<file path="config.mk">
export PLATFORM = asap7
export DESIGN_NAME = axis_uart_tx
export DESIGN_NICKNAME = d
export VERILOG_FILES = /design/src/rtl/axis_uart_pkg.sv /design/src/rtl/uart_baud_tick.sv /design/src/rtl/axis_uart_tx.sv
export SDC_FILE = /design/constraint.sdc
export NUM_CORES = 1
export LEC_CHECK = 0
export ABC_AREA = 1
export ABC_CLOCK_PERIOD_IN_PS = 305
export BUFFER_PORTS_ARGS = -buffer_cell BUFx2_ASAP7_75t_R
export CORE_MARGIN = 1.2
export CORE_UTILIZATION = 61
export CORNER = TC
export CTS_BUF_LIST = BUFx2_ASAP7_75t_R BUFx4_ASAP7_75t_R BUFx8_ASAP7_75t_R
export DETAILED_ROUTE_END_ITERATION = 16
export PLACE_DENSITY_LB_ADDON = 0.1
export RECOVER_POWER = 25
export SLEW_MARGIN = 20
export SYNTH_ARGS = -nofsm -noshare
export SYNTH_HDL_FRONTEND = slang
export SYNTH_HIERARCHICAL = 1
export SYNTH_MINIMUM_KEEP_SIZE = 0
export SYNTH_SLANG_ARGS = --single-unit
</file>
<file path="constraint.sdc">
# times in ps, capacitances in fF
create_clock -name clk -period 305 [get_ports clk]
set_input_delay 76.25 -clock clk [delete_from_list [all_inputs] [get_ports clk]]
set_output_delay 76.25 -clock clk [all_outputs]
set_load 2 [all_outputs]
</file>
<file path="src/rtl/axis_uart_pkg.sv">
// rtl/axis_uart_pkg.sv - shared state encoding and defaults for the AXIS UART transmitter
package axis_uart_pkg;

    typedef enum logic [1:0] {
        IDLE  = 2'd0,
        START = 2'd1,
        DATA  = 2'd2,
        STOP  = 2'd3
    } state_t;

    localparam int DEF_WIDTH        = 8;
    localparam int DEF_CLKS_PER_BIT = 868;
    localparam int DEF_STOP_BITS    = 1;

endpackage

</file>
<file path="src/rtl/uart_baud_tick.sv">
// rtl/uart_baud_tick.sv - bit-period counter, pulses tick on the last clk of each UART bit
module uart_baud_tick #(
    parameter int CLKS_PER_BIT = 868
) (
    input  logic clk,
    input  logic rst,
    input  logic en,
    output logic tick
);

    localparam int CNT_W = (CLKS_PER_BIT > 1) ? $clog2(CLKS_PER_BIT) : 1;
    localparam logic [CNT_W-1:0] CNT_MAX = CNT_W'(CLKS_PER_BIT - 1);

    logic [CNT_W-1:0] baud_cnt;

    // Dropping en restarts the bit period so every frame starts phase-aligned.
    always_ff @(posedge clk) begin
        if (rst || !en) begin
            baud_cnt <= '0;
        end else if (baud_cnt == CNT_MAX) begin
            baud_cnt <= '0;
        end else begin
            baud_cnt <= baud_cnt + 1'b1;
        end
    end

    assign tick = en && (baud_cnt == CNT_MAX);

endmodule

</file>
<file path="src/rtl/axis_uart_tx.sv">
// rtl/axis_uart_tx.sv - AXI-Stream byte sink serialising each beat onto a UART TX line
module axis_uart_tx
    import axis_uart_pkg::*;
#(
    parameter int WIDTH        = DEF_WIDTH,
    parameter int CLKS_PER_BIT = DEF_CLKS_PER_BIT,
    parameter int STOP_BITS    = DEF_STOP_BITS
) (
    input  logic             clk,
    input  logic             rst,
    input  logic [WIDTH-1:0] s_axis_data,
    input  logic             s_axis_valid,
    input  logic             s_axis_last,
    output logic             s_axis_ready,
    output logic             uart_tx,
    output logic             busy,
    output logic             last_done
);

    localparam int BIT_W  = (WIDTH > 1) ? $clog2(WIDTH) : 1;
    localparam int STOP_W = (STOP_BITS > 1) ? $clog2(STOP_BITS) : 1;
    localparam logic [BIT_W-1:0]  BIT_LAST  = BIT_W'(WIDTH - 1);
    localparam logic [STOP_W-1:0] STOP_LAST = STOP_W'(STOP_BITS - 1);

    state_t             state;
    logic [WIDTH-1:0]   shift_reg;
    logic               last_reg;
    logic [BIT_W-1:0]   bit_idx;
    logic [STOP_W-1:0]  stop_idx;
    logic               tick;

    assign s_axis_ready = (state == IDLE) && !rst;

    uart_baud_tick #(
        .CLKS_PER_BIT(CLKS_PER_BIT)
    ) u_baud (
        .clk (clk),
        .rst (rst),
        .en  (state != IDLE),
        .tick(tick)
    );

    // uart_tx is registered from the current state, so the line trails the FSM by one clk.
    always_ff @(posedge clk) begin
        if (rst) begin
            state     <= IDLE;
            shift_reg <= '0;
            last_reg  <= 1'b0;
            bit_idx   <= '0;
            stop_idx  <= '0;
            uart_tx   <= 1'b1;
            busy      <= 1'b0;
            last_done <= 1'b0;
        end else begin
            last_done <= 1'b0;
            case (state)
                IDLE: begin
                    uart_tx <= 1'b1;
                    if (s_axis_valid) begin
                        shift_reg <= s_axis_data;
                        last_reg  <= s_axis_last;
                        bit_idx   <= '0;
                        stop_idx  <= '0;
                        busy      <= 1'b1;
                        state     <= START;
                    end
                end
                START: begin
                    uart_tx <= 1'b0;
                    if (tick) begin
                        state <= DATA;
                    end
                end
                DATA: begin
                    uart_tx <= shift_reg[0];
                    if (tick) begin
                        shift_reg <= shift_reg >> 1;
                        if (bit_idx == BIT_LAST) begin
                            bit_idx <= '0;
                            state   <= STOP;
                        end else begin
                            bit_idx <= bit_idx + 1'b1;
                        end
                    end
                end
                STOP: begin
                    uart_tx <= 1'b1;
                    if (tick) begin
                        if (stop_idx == STOP_LAST) begin
                            stop_idx  <= '0;
                            busy      <= 1'b0;
                            last_done <= last_reg;
                            state     <= IDLE;
                        end else begin
                            stop_idx <= stop_idx + 1'b1;
                        end
                    end
                end
                default: begin
                    uart_tx <= 1'b1;
                    busy    <= 1'b0;
                    state   <= IDLE;
                end
            endcase
        end
    end

endmodule

</file>
---- Yosys cells after proc, flatten, opt, wreduce, memory -nomap -nowiden ----
Index checks and enable logic that the tools add are counted.
word-level totals
  memory bits (writable) .................. 0
  word-level logic and storage cells ...... 65
  latch bits .............................. 0
  memory bits (read-only) ................. 0
  memories kept ........................... 0
  bits of input ports ..................... 12
  output and inout port bits .............. 4
  bits in registers ....................... 28
operators by class
  divide/modulo/power cells ............... 0
  add/sub/neg operators ................... 3
  order comparisons ....................... 0
  muxes and demuxes ....................... 23
  multiply operators ...................... 0
  reductions and logical operators ........ 17
  equal/unequal tests ..................... 11
  shift-type cells ........................ 0
  bitwise logic cells ..................... 2
operators by type and width
  operator                                       number
  2-to-1 mux 8 bit                               2
  case mux 8 bit (2 select lines)                1
  2-to-1 mux 2 bit                               6
  inequality test 2 bit, second input constant   6
  adder 10 x 1 -> 10 bit, second input constant  1
  == test 10 bit, second input constant          1
  2-to-1 mux 3 bit                               3
  case mux 2 bit (4 select lines)                1
  2-to-1 mux 1 bit                               6
  case mux 3 bit (2 select lines)                1
  AND reduction 3 bit                            2
  AND reduction 6 bit                            1
  nonzero test 2 bit                             3
  == test 2 bit, second input constant           2
  case mux 1 bit (2 select lines)                2
  AND reduction 4 bit                            1
  OR reduction 2 bit                             2
  OR reduction 4 bit                             1
  adder 3 x 1 -> 3 bit, second input constant    1
  == test 3 bit, second input constant           1
  case mux 1 bit (3 select lines)                1
  == test 2 x 1 -> 1 bit, second input constant  1
  logical AND 1 bit                              2
  zero test 1 bit                                2
  other kinds (5)                                6

---- Longest topological paths before layout ----
  depth after elaboration ................. 4
  mapped depth ............................ 10
  gate-level depth less buffers ........... 9

---- Cells and area by module ----
Netlist, hierarchy kept.
modules (own cells, without submodules)
  module          cells an instance  seq. area each (um^2)  times used  area each (um^2)
  axis_uart_tx    117                4.957                  1           15.513
  uart_baud_tick  59                 2.916                  1           7.975

---- Worst setup path after synthesis ----
OpenSTA, ideal clock, no wires.
  path kind ............................... reg-to-reg
  start ................................... reg state[0]
  end ..................................... reg shift_reg[1]
  setup time .............................. 20.4 ps
  arrival ................................. 271.9 ps
  buffers on the path ..................... 1
  period minus slack after synthesis ...... 292.4 ps
  setup slack ............................. 12.6 ps
  stages on the path, launching flop included .. 11
  required time ........................... 284.6 ps
  cell sequence ........................... DFFHQNx1 -> BUFx12f -> AND2x2 -> INVx1 -> INVx1 -> NOR3x1 -> INVx1 -> NOR3x1 -> NOR2x2 -> NOR2x1 -> NOR2x2
on the way
  cells in the longest elaborated chain, start to end .. 4
  elaborated cells between the ends (all ways) .. 9
  those cells by class .................... eq/ne: 3; mux: 1; reduce/logical: 5
ends and longest elaborated chain
  what                             RTL line              text
  start: declaration               axis_uart_tx.sv:25    state_t state;
  start signal: assignment         axis_uart_tx.sv:46    state <= IDLE;
  start signal: assignment         axis_uart_tx.sv:65    state <= START;
  start signal: assignment         axis_uart_tx.sv:71    state <= DATA;
  nonzero test 2 bit               axis_uart_tx.sv:39    .en (state != IDLE),
  logical AND 1 bit                uart_baud_tick.sv:27  assign tick = en && (baud_cnt == CNT_MAX);
  net tick                         axis_uart_tx.sv:30    logic tick;
  inequality test 2 bit (no line)  --
  AND reduction 3 bit (no line)    --
  end signal: assignment           axis_uart_tx.sv:60    shift_reg <= s_axis_data;
  end signal: assignment           axis_uart_tx.sv:77    shift_reg <= shift_reg >> 1;
  end: declaration                 axis_uart_tx.sv:26    logic [WIDTH-1:0] shift_reg;
The timed path passes the listed nets, and every way through them passes these cells.
A chain may end at the register's enable or synchronous reset.

---- Worst setup path in the final report ----
  start ................................... reg state[1]
  end ..................................... out s_axis_ready
on the way
  cells in the longest elaborated chain, start to end .. 2
ends and longest elaborated chain
  what               RTL line            text
  zero test 2 bit    axis_uart_tx.sv:32  assign s_axis_ready = (state == IDLE) && !rst;
  logical AND 1 bit  axis_uart_tx.sv:32
  end: declaration   axis_uart_tx.sv:14  output logic s_axis_ready,
No other way between the ends.

==> impl_metrics.toml <==
[logic_synthesis]
synth_comb_area_leader = "simple AND/OR/NAND/NOR gates"
ys_ff_latch = 27
yosysWarnings = 33
synth_nets = 188
synthXorXnorAreaFrac_pct = 3.414
seq_area_frac_synth_pct = 33.52
yosys.area_share.adder_pct = 0
synthSimpleGateAreaFrac_pct = 31.66
syn-mean-instance-area_sq_um = 0.1335
syn_inst = 176
synth_compound_area_share_pct = 21.29
synth.largest_area_cell = "DFFHQNx1"
netlist_area_sq_um = 23.49
synth_cell_types = 26
synth_top_area_share_pct = 33.52
synthTopCellsByArea = "DFFHQNx1 (34%), OAI21x1 (13%), NOR2x1 (10%)"

[drt]
drtIter0Drc = 38
wl_per_cell_microns = 1.388
vias = 1417
drc = 0
m2Wirelength_microns = 135
ant_nets = 0
vias_per_cell = 5.904
m4WireLength_microns = 21
wl_m3_microns = 169
dr.pass1.iters = 2
finalWirelength_microns = 333

[finish]
final_nets = 209
layout_common_cells = "NOR2x1 (28), OAI21x1 (27), DFFHQNx1 (27)"
final_common_cell = "NOR2x1"
largest_reg_flops = 10
multiInputGateArea_sq_um = 13.11
area_growth_syn_to_layout_pct = 9.189
antenna-diode-count = 0
fillerInstances = 191
fin_area_sq_um = 25.65
drive_gt1_share_pct = 24.49
ff_latch_area_sq_um = 7.873
final_cells = 240

[global_routing]
grtUsagem2_pct = 13.48
grt_max_degree = 16
gr-usage-all-layers_pct = 6.011
gr-usage-m3_pct = 12.16
grt_use_m4_pct = 1.852
grt_pass1_vias = 1398
gr-total-overflow = 0
busiest_layer = "M2"
grt_pass1_wl_microns = 596

[power]
clkPwrFrac_pct = 23.6
swShare_pct = 28.77
static-leakage-power_nw = 19.88
ir_drop_v = 0.002506
power.total_w = 0.0001875
powerDensity_mw_per_mm2 = 7310
power.switching_w = 0.00005393
seqPwrFrac_pct = 59.4
p_int_w = 0.0001335
pwr-share-comb_pct = 17.0

[run_status]
status = "finished clean"

[sta]
slew_headroom_pct = 67.47
rsz0062_at_grt = "no"
tns_ps = 0
finalCritPeriodShare_pct = 95.66
fin_skew_ps = 4.385
hold_violations = 0
period_needed_ps = 291.7
finalMaxSlewViolations = 0
finalSetupViolCount = 0
fmax_mhz = 3428
tightest_slew_ps = 104.1

[floorplanning]
dieWidth_microns = 8.605
die-area_sq_um = 74.05
io_pins = 16
die_h_microns = 8.605
num_rows = 22
design.core.area_sq_um = 36.57
start_util_pct = 64.23

[placed_design]
place_area_sq_um = 25.49
dpl.cell_count = 236
hpwlAfterDp_microns = 260.2
place_congestion = 0.4902
io_buffers = 15

[clock_network]
h-tree-depth = 1
clk_pin_slew_ps = 45
cts_tree = "built"
post_cts.repair.setup_buffers = 0
clk_latency_ps = 51
cts_root_buffer = "BUFx2"
post_cts_resized = 0
cts.sinks = 27
hold_buffers = 0
cts_made_buffers = 3
cts_buffer_depth = 2

[min_path]
whs_path_depth = 2
hp-class = "in2reg"
worstHoldEndpoint = "last_reg$_SDFFE_PP0P_"
hold_start = "s_axis_last"

[worst_setup_path]
worst_setup_path_start_kind = "register"
r2r-start = "u_baud/baud_cnt[0]$_SDFF_PP0_"
end_kind = "primary output"
crit_path_cell_trace = "BUFx3 -> AND3x1 -> BUFx2"
cp.buffers_inverters = 2
r2r_cells = 8
worstReg2RegEnd = "shift_reg[4]$_SDFFE_PP0P_"
slowest_stage = "DFFHQNx1"
path_class = "reg2out"
crit_arrival_ps = 216
rrSetupSlack_ps = 21
crit_required_ps = 229
critPathMaxFanout = 15
critical_path.top_delay_family = "buffers and inverters"
cpPeakStageDelay_ps = 63

[run]
cap_violations = 0
[per-layer routing]
layer,up-vias,part of all wire (%)
M1,594,-
M2,756,41
M3,57,51
M4,10,6.3
M5,0,1.8
M6,0,0
M7,-,0
[metrics by stage]
stage / util, % / hold slack (ps) / worst slack [ps]
detailed placement: 69.70 / 61.89 / 20.13
finish: 70.14 / 40.34 / 13.25
CTS: 70.49 / 39.63 / 8.829
global route: 70.14 / 37.13 / 2.913
floorplan: - / 59.43 / 12.63
global placement: 69.70 / 61.08 / 25.85
[cells by family (layout without fill, tap and decap cells)]
| family | count (synthesis) | after routing |
|---|---|---|
| AOI/OAI and AO/OA | 44 | 44 |
| xor gates and xnor gates | 5 | 5 |
| buffers and inverters | 34 | 54 |
| DFF | 27 | 27 |
| and+or+nand+nor | 66 | 66 |
[synthesized netlist by cell type]
cell / count
AND2x2: 3
AND3x1: 3
AND3x4: 1
AO21x1: 4
AOI21x1: 12
BUFx12f: 2
BUFx3: 1
BUFx6f: 2
DFFHQNx1: 27
INVx1: 24
INVx2: 2
INVx3: 1
INVx4: 1
INVx8: 1
NAND2x1: 10
NAND2x2: 2
NAND3x1: 7
NAND3x2: 2
NOR2x1: 28
NOR2x2: 5
NOR3x1: 3
OA21x2: 1
OAI21x1: 27
OR3x1: 2
XNOR2x2: 2
XOR2x2: 3
[power by group through the flow]
| stage | Sequential [W] | Clock, W | Combinational [W] |
|---|---|---|---|
| final | 0.000111 | 0.0000442 | 0.0000319 |
| after global routing | 0.000112 | 0.0000478 | 0.0000338 |
| after detailed placement | 0.000116 | 0 | 0.0000325 |
| after floorplan | 0.000116 | 0 | 0.0000278 |
| after CTS | 0.000111 | 0.0000450 | 0.0000326 |
| after global placement | 0.000116 | 0 | 0.0000319 |
[layout make-up]
class / count / area share [%]
Inverter: 29 / 5.742
Sequential cell: 27 / 30.70
Clock buffer: 4 / 1.137
Timing Repair Buffer: 21 / 6.310
Tap cell: 44 / 5.003
Multi-Input combinational cell: 115 / 51.11
[worst max-delay path by stage]
stage / from / endpoint / slack, ps / cells after the start
global placement: u_baud/baud_cnt[0]$_SDFF_PP0_ / shift_reg[4]$_SDFFE_PP0P_ / 26 / 8
detailed placement: u_baud/baud_cnt[0]$_SDFF_PP0_ / shift_reg[4]$_SDFFE_PP0P_ / 20 / 8
global route: state[1]$_SDFFE_PP0P_ / s_axis_ready / 3 / 3
finish: state[1]$_SDFFE_PP0P_ / s_axis_ready / 13 / 3
CTS: state[1]$_SDFFE_PP0P_ / s_axis_ready / 9 / 3
floorplan: state[0]$_SDFFE_PP0P_ / shift_reg[1]$_SDFFE_PP0P_ / 13 / 10
Note: power is estimated with default switching activity, not from simulation.
